**src/rtl/dram_cycle_generator_if.sv**
```systemverilog
// Request/response handshake plus multiplexed DRAM bus between a requester and the
// DRAM cycle generator.
interface dram_cycle_generator_if;
  logic        req_valid;
  logic        req_ready;
  logic        req_write;
  logic [17:0] req_addr;
  logic [1:0]  req_be;
  logic [15:0] req_wdata;
  logic        rsp_valid;
  logic [15:0] rsp_rdata;
  logic [8:0]  A;
  logic        RAS_n;
  logic        CASU_n;
  logic        CASL_n;
  logic        WE_n;
  logic        OE_n;
  logic [15:0] D_out;
  logic        D_oe;
  logic [15:0] D_in;

  // Requester side; it also stands in for the board returning read data on D_in.
  modport master (
    output req_valid, req_write, req_addr, req_be, req_wdata, D_in,
    input  req_ready, rsp_valid, rsp_rdata, A, RAS_n, CASU_n, CASL_n, WE_n, OE_n, D_out, D_oe
  );

  // Cycle generator side.
  modport slave (
    input  req_valid, req_write, req_addr, req_be, req_wdata, D_in,
    output req_ready, rsp_valid, rsp_rdata, A, RAS_n, CASU_n, CASL_n, WE_n, OE_n, D_out, D_oe
  );
endinterface

```
**src/rtl/dram_cycle_generator.sv**
```systemverilog
// Converts word read/write requests into RAS/CAS strobe sequences on a multiplexed DRAM
// bus and interleaves periodic RAS-only refresh cycles.
module dram_cycle_generator #(
  parameter int unsigned T_RCD            = 2,
  parameter int unsigned T_CAS            = 2,
  parameter int unsigned T_RP             = 2,
  parameter int unsigned REFRESH_INTERVAL = 64
) (
  input logic                   clk,
  input logic                   reset_n,
  dram_cycle_generator_if.slave bus
);

  localparam int unsigned CntW = 8;
  localparam int unsigned TmrW = (REFRESH_INTERVAL > 2) ? $clog2(REFRESH_INTERVAL) : 1;

  typedef enum logic [2:0] {
    StIdle,
    StRow,
    StRas,
    StCol,
    StCas,
    StPre,
    StRefRow,
    StRefRas
  } state_e;

  state_e           state_q, state_d;
  logic [CntW-1:0]  cnt_q, cnt_d;
  logic [TmrW-1:0]  tmr_q, tmr_d;
  logic             pend_q, pend_d;
  logic [8:0]       ref_row_q, ref_row_d;
  logic [17:0]      addr_q, addr_d;
  logic             write_q, write_d;
  logic [1:0]       be_q, be_d;
  logic [15:0]      wdata_q, wdata_d;

  logic [8:0]       a_q, a_d;
  logic             ras_n_q, ras_n_d;
  logic             casu_n_q, casu_n_d;
  logic             casl_n_q, casl_n_d;
  logic             we_n_q, we_n_d;
  logic             oe_n_q, oe_n_d;
  logic [15:0]      d_out_q, d_out_d;
  logic             d_oe_q, d_oe_d;
  logic             rsp_valid_q, rsp_valid_d;
  logic [15:0]      rdata_q, rdata_d;
  logic             ready_q, ready_d;

  logic             accept;
  logic             ref_done;
  logic             expire;
  logic             in_col_cas;

  // ready_q already encodes (idle && !refresh_pending), so it gates acceptance directly.
  assign accept = bus.req_valid && ready_q;
  assign expire = (tmr_q == '0);

  always_comb begin
    state_d  = state_q;
    cnt_d    = (cnt_q != '0) ? cnt_q - 1'b1 : '0;
    ref_done = 1'b0;
    unique case (state_q)
      StIdle: begin
        if (pend_q) begin
          state_d = StRefRow;
        end else if (accept) begin
          state_d = StRow;
        end
      end
      StRow: begin
        state_d = StRas;
        cnt_d   = CntW'(T_RCD - 1);
      end
      StRas: begin
        if (cnt_q == '0) state_d = StCol;
      end
      StCol: begin
        state_d = StCas;
        cnt_d   = CntW'(T_CAS - 1);
      end
      StCas: begin
        if (cnt_q == '0) begin
          state_d = StPre;
          cnt_d   = CntW'(T_RP - 1);
        end
      end
      StPre: begin
        if (cnt_q == '0) state_d = StIdle;
      end
      StRefRow: begin
        state_d = StRefRas;
        cnt_d   = CntW'(T_RCD + T_CAS);
      end
      StRefRas: begin
        if (cnt_q == '0) begin
          state_d  = StPre;
          cnt_d    = CntW'(T_RP - 1);
          ref_done = 1'b1;
        end
      end
      default: state_d = StIdle;
    endcase
  end

  always_comb begin
    addr_d  = addr_q;
    write_d = write_q;
    be_d    = be_q;
    wdata_d = wdata_q;
    if (accept && !pend_q) begin
      addr_d  = bus.req_addr;
      write_d = bus.req_write;
      be_d    = bus.req_be;
      wdata_d = bus.req_wdata;
    end
  end

  // Free-running refresh timer; an expiry while a refresh is still pending is dropped.
  always_comb begin
    tmr_d     = expire ? TmrW'(REFRESH_INTERVAL - 1) : tmr_q - 1'b1;
    pend_d    = (pend_q && !ref_done) || expire;
    ref_row_d = ref_done ? ref_row_q + 9'd1 : ref_row_q;
  end

  // Outputs are decoded from the next state so every pin comes straight from a flop.
  always_comb begin
    in_col_cas = (state_d == StCol) || (state_d == StCas);
    a_d        = a_q;
    unique case (state_d)
      StIdle:             a_d = '0;
      StRow, StRas:       a_d = addr_d[8:0];
      StCol, StCas:       a_d = addr_d[17:9];
      StRefRow, StRefRas: a_d = ref_row_q;
      StPre:              a_d = a_q;
      default:            a_d = '0;
    endcase
    ras_n_d     = !(state_d inside {StRas, StCol, StCas, StRefRas});
    we_n_d      = !(in_col_cas && write_d);
    d_oe_d      = in_col_cas && write_d;
    d_out_d     = ((state_d == StCol) && write_d) ? wdata_d : d_out_q;
    casu_n_d    = !((state_d == StCas) && be_d[1]);
    casl_n_d    = !((state_d == StCas) && be_d[0]);
    oe_n_d      = !((state_d == StCas) && !write_d);
    rsp_valid_d = (state_q == StCas) && (state_d == StPre);
    rdata_d     = ((state_q == StCas) && (cnt_q == '0) && !write_q) ? bus.D_in : rdata_q;
    ready_d     = (state_d == StIdle) && !pend_d;
  end

  always_ff @(posedge clk or negedge reset_n) begin
    if (!reset_n) begin
      state_q     <= StIdle;
      cnt_q       <= '0;
      tmr_q       <= TmrW'(REFRESH_INTERVAL - 1);
      pend_q      <= 1'b0;
      ref_row_q   <= '0;
      addr_q      <= '0;
      write_q     <= 1'b0;
      be_q        <= '0;
      wdata_q     <= '0;
      a_q         <= '0;
      ras_n_q     <= 1'b1;
      casu_n_q    <= 1'b1;
      casl_n_q    <= 1'b1;
      we_n_q      <= 1'b1;
      oe_n_q      <= 1'b1;
      d_out_q     <= '0;
      d_oe_q      <= 1'b0;
      rsp_valid_q <= 1'b0;
      rdata_q     <= '0;
      ready_q     <= 1'b1;
    end else begin
      state_q     <= state_d;
      cnt_q       <= cnt_d;
      tmr_q       <= tmr_d;
      pend_q      <= pend_d;
      ref_row_q   <= ref_row_d;
      addr_q      <= addr_d;
      write_q     <= write_d;
      be_q        <= be_d;
      wdata_q     <= wdata_d;
      a_q         <= a_d;
      ras_n_q     <= ras_n_d;
      casu_n_q    <= casu_n_d;
      casl_n_q    <= casl_n_d;
      we_n_q      <= we_n_d;
      oe_n_q      <= oe_n_d;
      d_out_q     <= d_out_d;
      d_oe_q      <= d_oe_d;
      rsp_valid_q <= rsp_valid_d;
      rdata_q     <= rdata_d;
      ready_q     <= ready_d;
    end
  end

  assign bus.req_ready = ready_q;
  assign bus.rsp_valid = rsp_valid_q;
  assign bus.rsp_rdata = rdata_q;
  assign bus.A         = a_q;
  assign bus.RAS_n     = ras_n_q;
  assign bus.CASU_n    = casu_n_q;
  assign bus.CASL_n    = casl_n_q;
  assign bus.WE_n      = we_n_q;
  assign bus.OE_n      = oe_n_q;
  assign bus.D_out     = d_out_q;
  assign bus.D_oe      = d_oe_q;

endmodule

```
**src/flat_wrapper.sv**
```systemverilog
// flat-port wrapper written by rule: the top's interface ports become plain ports
module dram_cycle_generator_flat 
#(
  parameter int unsigned T_RCD            = 2,
  parameter int unsigned T_CAS            = 2,
  parameter int unsigned T_RP             = 2,
  parameter int unsigned REFRESH_INTERVAL = 64
)
  (clk, reset_n, bus_req_valid, bus_req_write, bus_req_addr, bus_req_be, bus_req_wdata, bus_D_in, bus_req_ready, bus_rsp_valid, bus_rsp_rdata, bus_A, bus_RAS_n, bus_CASU_n, bus_CASL_n, bus_WE_n, bus_OE_n, bus_D_out, bus_D_oe);
  dram_cycle_generator_if bus_i ();
  input logic clk;
  input logic reset_n;
  input wire logic [$bits(bus_i.req_valid)-1:0] bus_req_valid;
  input wire logic [$bits(bus_i.req_write)-1:0] bus_req_write;
  input wire logic [$bits(bus_i.req_addr)-1:0] bus_req_addr;
  input wire logic [$bits(bus_i.req_be)-1:0] bus_req_be;
  input wire logic [$bits(bus_i.req_wdata)-1:0] bus_req_wdata;
  input wire logic [$bits(bus_i.D_in)-1:0] bus_D_in;
  output wire logic [$bits(bus_i.req_ready)-1:0] bus_req_ready;
  output wire logic [$bits(bus_i.rsp_valid)-1:0] bus_rsp_valid;
  output wire logic [$bits(bus_i.rsp_rdata)-1:0] bus_rsp_rdata;
  output wire logic [$bits(bus_i.A)-1:0] bus_A;
  output wire logic [$bits(bus_i.RAS_n)-1:0] bus_RAS_n;
  output wire logic [$bits(bus_i.CASU_n)-1:0] bus_CASU_n;
  output wire logic [$bits(bus_i.CASL_n)-1:0] bus_CASL_n;
  output wire logic [$bits(bus_i.WE_n)-1:0] bus_WE_n;
  output wire logic [$bits(bus_i.OE_n)-1:0] bus_OE_n;
  output wire logic [$bits(bus_i.D_out)-1:0] bus_D_out;
  output wire logic [$bits(bus_i.D_oe)-1:0] bus_D_oe;
  assign bus_i.req_valid = bus_req_valid;
  assign bus_i.req_write = bus_req_write;
  assign bus_i.req_addr = bus_req_addr;
  assign bus_i.req_be = bus_req_be;
  assign bus_i.req_wdata = bus_req_wdata;
  assign bus_i.D_in = bus_D_in;
  assign bus_req_ready = bus_i.req_ready;
  assign bus_rsp_valid = bus_i.rsp_valid;
  assign bus_rsp_rdata = bus_i.rsp_rdata;
  assign bus_A = bus_i.A;
  assign bus_RAS_n = bus_i.RAS_n;
  assign bus_CASU_n = bus_i.CASU_n;
  assign bus_CASL_n = bus_i.CASL_n;
  assign bus_WE_n = bus_i.WE_n;
  assign bus_OE_n = bus_i.OE_n;
  assign bus_D_out = bus_i.D_out;
  assign bus_D_oe = bus_i.D_oe;
  dram_cycle_generator #(.T_RCD(T_RCD), .T_CAS(T_CAS), .T_RP(T_RP), .REFRESH_INTERVAL(REFRESH_INTERVAL)) u_core (.clk(clk), .reset_n(reset_n), .bus(bus_i));
endmodule
```
**config.mk**
```make
export PLATFORM = ihp-sg13g2
export DESIGN_NAME = dram_cycle_generator_flat
export DESIGN_NICKNAME = d
export VERILOG_FILES = /design/src/rtl/dram_cycle_generator_if.sv /design/src/rtl/dram_cycle_generator.sv /design/src/flat_wrapper.sv
export SDC_FILE = /design/constraint.sdc
export NUM_CORES = 1
export LEC_CHECK = 0
export BUFFER_PORTS_ARGS = -buffer_cell sg13g2_buf_2
export CORE_MARGIN = 17
export CORE_UTILIZATION = 40
export CTS_CLUSTER_SIZE = 8
export DETAILED_ROUTE_END_ITERATION = 12
export SLEW_MARGIN = 10
export SYNTH_ARGS = -nofsm -noshare
export SYNTH_HDL_FRONTEND = slang
export SYNTH_SLANG_ARGS = --single-unit
export TNS_END_PERCENT = 30
```
**constraint.sdc**
```tcl
create_clock -name clk -period 3.85 [get_ports clk]
set_input_delay 0.77 -clock clk [delete_from_list [all_inputs] [get_ports clk]]
set_output_delay 0.77 -clock clk [all_outputs]
set_load 0.02 [all_outputs]
```
==> flow_metrics.env <==
export IMPL_final_layout_size_suffix_gt1_frac=0.2957
export IMPL_antenna_found_initial=0
export IMPL_maxSlewHeadroom=0.8235
export IMPL_finalCritPeriodShare=0.4504
export IMPL_ff2ff_setup_slack_ns=2.22
export IMPL_yosys_area_top_type="dfrbpq_1"
export IMPL_path_buf_inv=3
export IMPL_ys_top_cells_by_count="dfrbpq_1, mux2_1, inv_1"
export IMPL_clk_latency_ns=0.36
export IMPL_clockBufferDepth=3
export IMPL_cp_cell_sequence="buf_2, and3_1, buf_1, buf_1, mux2_1, a221oi_1, o21ai_1"
export IMPL_worst_pin_slew_ns=0.4425
export IMPL_max_stage_delay_ns=0.26
export IMPL_metal2_usage=0.1697
export IMPL_max_vdd_ir_drop_v=0.004343
export IMPL_p_per_area_nw_per_um2=410.3
export IMPL_drv_fanout=1
export IMPL_gp_congestion=0.5333
export IMPL_die_h_um=181.2
export IMPL_hold_violations=0
export IMPL_coreArea_um2=21030
export IMPL_status="finished, violations left"
export IMPL_syn_inst=375
export IMPL_synthesis_nets=431
export IMPL_min_path_type="flip-flop to flip-flop"
export IMPL_area_growth_synth_to_final_pct=30.08
export IMPL_initial_utilization=0.4119
export IMPL_synth_cell_types=32
export IMPL_avgRoutedWirePerCell_um=27.78
export IMPL_ys_seq_area_frac=0.6391
export IMPL_first_pass_iters=4
export IMPL_track_usage=0.06498
export IMPL_syn_cell_area_um2=8662
export IMPL_grtUsagemetal3=0.09871
export IMPL_dieArea_um2=32820
export IMPL_worstPathArrival_ns=1.97
export IMPL_drc_errors=0
export IMPL_synth_warnings=1
export IMPL_critPathTopFamily="buffers and inverters"
export IMPL_synth_area_leaders="dfrbpq_1, mux2_1, o21ai_1"
export IMPL_rsz0062_at_grt="no"
export IMPL_cp_start_kind="primary input"
export IMPL_final_max_slew_viol_count=0
export IMPL_worst_path_max_fanout=8
export IMPL_nets=601
export IMPL_setup_tns_ns=0
export IMPL_num_vias=3270
export IMPL_pre_cts_ws_ns=1.745
export IMPL_dp_hpwl_mm=11.49
export IMPL_wirelength_mm=15.50
export IMPL_core_rowCount=38
export IMPL_top_usage_layer="Metal2"
export IMPL_synth_top_area_frac=0.6391
export IMPL_root_buffer="buf_8"
export IMPL_required_ns=4.08
export IMPL_post_cts_resized=0
export IMPL_grt_max_degree=17
export IMPL_p_leak_nw=709.8
export IMPL_whs_ns=0.2825
export IMPL_pin_count=105
export IMPL_setup_viol=0
export IMPL_synth_most_common_cell="dfrbpq_1"
export IMPL_grt_pass1_vias=3616
export IMPL_cts_hold_buf=0
export IMPL_cp_common_cell="buf_1"
export IMPL_cts_setup_buffers=0
export IMPL_cts_tree="built"
export IMPL_fin_skew_ns=0.006741
export IMPL_num_tap_cells=0
export IMPL_synthFlopType="dfrbpq_1"
export IMPL_violations="fanout limit"
export IMPL_end_kind="flip-flop"
export IMPL_chipWidth_um=181.2
export IMPL_gr_total_overflow=0
export IMPL_io_buffers=104
export IMPL_min_period_ns=1.734
export IMPL_cts_inserted_buffers=49
export IMPL_path_clk_slew_ns=0.02
export IMPL_grt_pass1_wl_mm=24.46
export IMPL_drtIter0Drc=191
export IMPL_synth_avg_cell_area_um2=23.10
export IMPL_use_metal4=0
export IMPL_ant_nets=0
export IMPL_cts_sinks=113
export IMPL_cts_max_level=5
export IMPL_max_freq_mhz=576.7
export IMPL_crit_type="primary input to flip-flop"
export IMPL_vias_per_cell=5.860
export IMPL_ys_ff_latch=113
export IMPL_setup_ws_ns=2.116
export IMPL_cp_slowest_cell="buf_1"
export IMPL_maxCapViolCount=0
export IMPL_antenna_cells=0
report_power, final:
group / total (mW) / internal (mW) / switching (mW)
sequential: 2.17 / 2.07 / 0.103
combinational: 0.746 / 0.337 / 0.409
clock: 1.70 / 1.24 / 0.463
placed cells by master (no fill, tap or decap), drive strengths merged, types with 3 or more instances in the layout:
| cell type | netlist | routed |
|---|---|---|
| a221oi | 12 | 12 |
| nand3 | 12 | 12 |
| o21ai | 21 | 21 |
| inv | 29 | 44 |
| and3 | 4 | 4 |
| nor3 | 4 | 4 |
| buf | 19 | 187 |
| xnor2 | 13 | 13 |
| nand2b | 4 | 4 |
| dfrbpq | 113 | 113 |
| a22oi | 3 | 3 |
| nor2 | 14 | 14 |
| nand2 | 15 | 15 |
| nor2b | 4 | 4 |
| and2 | 6 | 6 |
| a21oi | 15 | 15 |
| xor2 | 4 | 4 |
| nor4 | 4 | 4 |
| mux2 | 70 | 70 |
final cells by class:
cell class / count / area, µm²
timing repair buffer: 138 / 1190
inverter: 29 / 157.9
fill: 1085 / 9761
sequential: 113 / 5536
clock inverter: 15 / 81.65
clock buffer: 49 / 1504
multi-input combinational: 214 / 2798
layer usage:
metal	share of wire	vias to the layer above	routed length [µm]
Metal5	0	-	0
Metal4	0.013	0	203
Metal1	-	1757	-
Metal3	0.43	41	6668
Metal2	0.56	1472	8628
logic make-up after synthesis:
family | after synthesis | share of synthesized area
buffers and inverters | 48 | 0.03791
AOI/OAI and AO/OA | 53 | 0.06450
muxes | 70 | 0.1479
xor gates and xnor gates | 17 | 0.02849
and+or+nand+nor | 74 | 0.08211
DFF | 113 | 0.6391
registers in the layout (all words and copies together) (netlist names), 2 cells and up:
register	count
u_core.be_q	2
u_core.wdata_q	16
u_core.bus.D_out	16
u_core.state_q	3
u_core.bus.A	9
u_core.cnt_q	8
u_core.tmr_q	6
u_core.addr_q	18
u_core.bus.rsp_rdata	16
u_core.ref_row_q	9
per-stage QoR:
stage,total power [mW],instances,instance area [µm²],utilization
2_1_floorplan,2.680,375,8662,-
3_3_place_gp,2.904,494,9682,0.4604
6_report,4.623,558,11270,0.5358
3_5_place_dp,2.926,494,9682,0.4604
5_1_grt,4.809,558,11270,0.5358
4_1_cts,4.646,558,11270,0.5358
final timing paths:
| kind | startpoint | to | cells past startpoint |
|---|---|---|---|
| max reg2reg | u_core.cnt_q[0]$_DFF_PN0_ | u_core.bus.rsp_rdata[10]$_DFFE_PN0P_ | 6 |
| min in group asynchronous | reset_n | u_core.addr_q[6]$_DFF_PN0_ | 1 |
| min reg2reg | u_core.tmr_q[2]$_DFF_PN1_ | u_core.tmr_q[2]$_DFF_PN1_ | 1 |
| min | u_core.tmr_q[2]$_DFF_PN1_ | u_core.tmr_q[2]$_DFF_PN1_ | 1 |
| max in group asynchronous | reset_n | u_core.wdata_q[5]$_DFF_PN0_ | 5 |
| max | bus_req_valid | u_core.bus.A[1]$_DFFE_PN0N_ | 7 |
No activity file was read; power rests on OpenSTA's default activity.
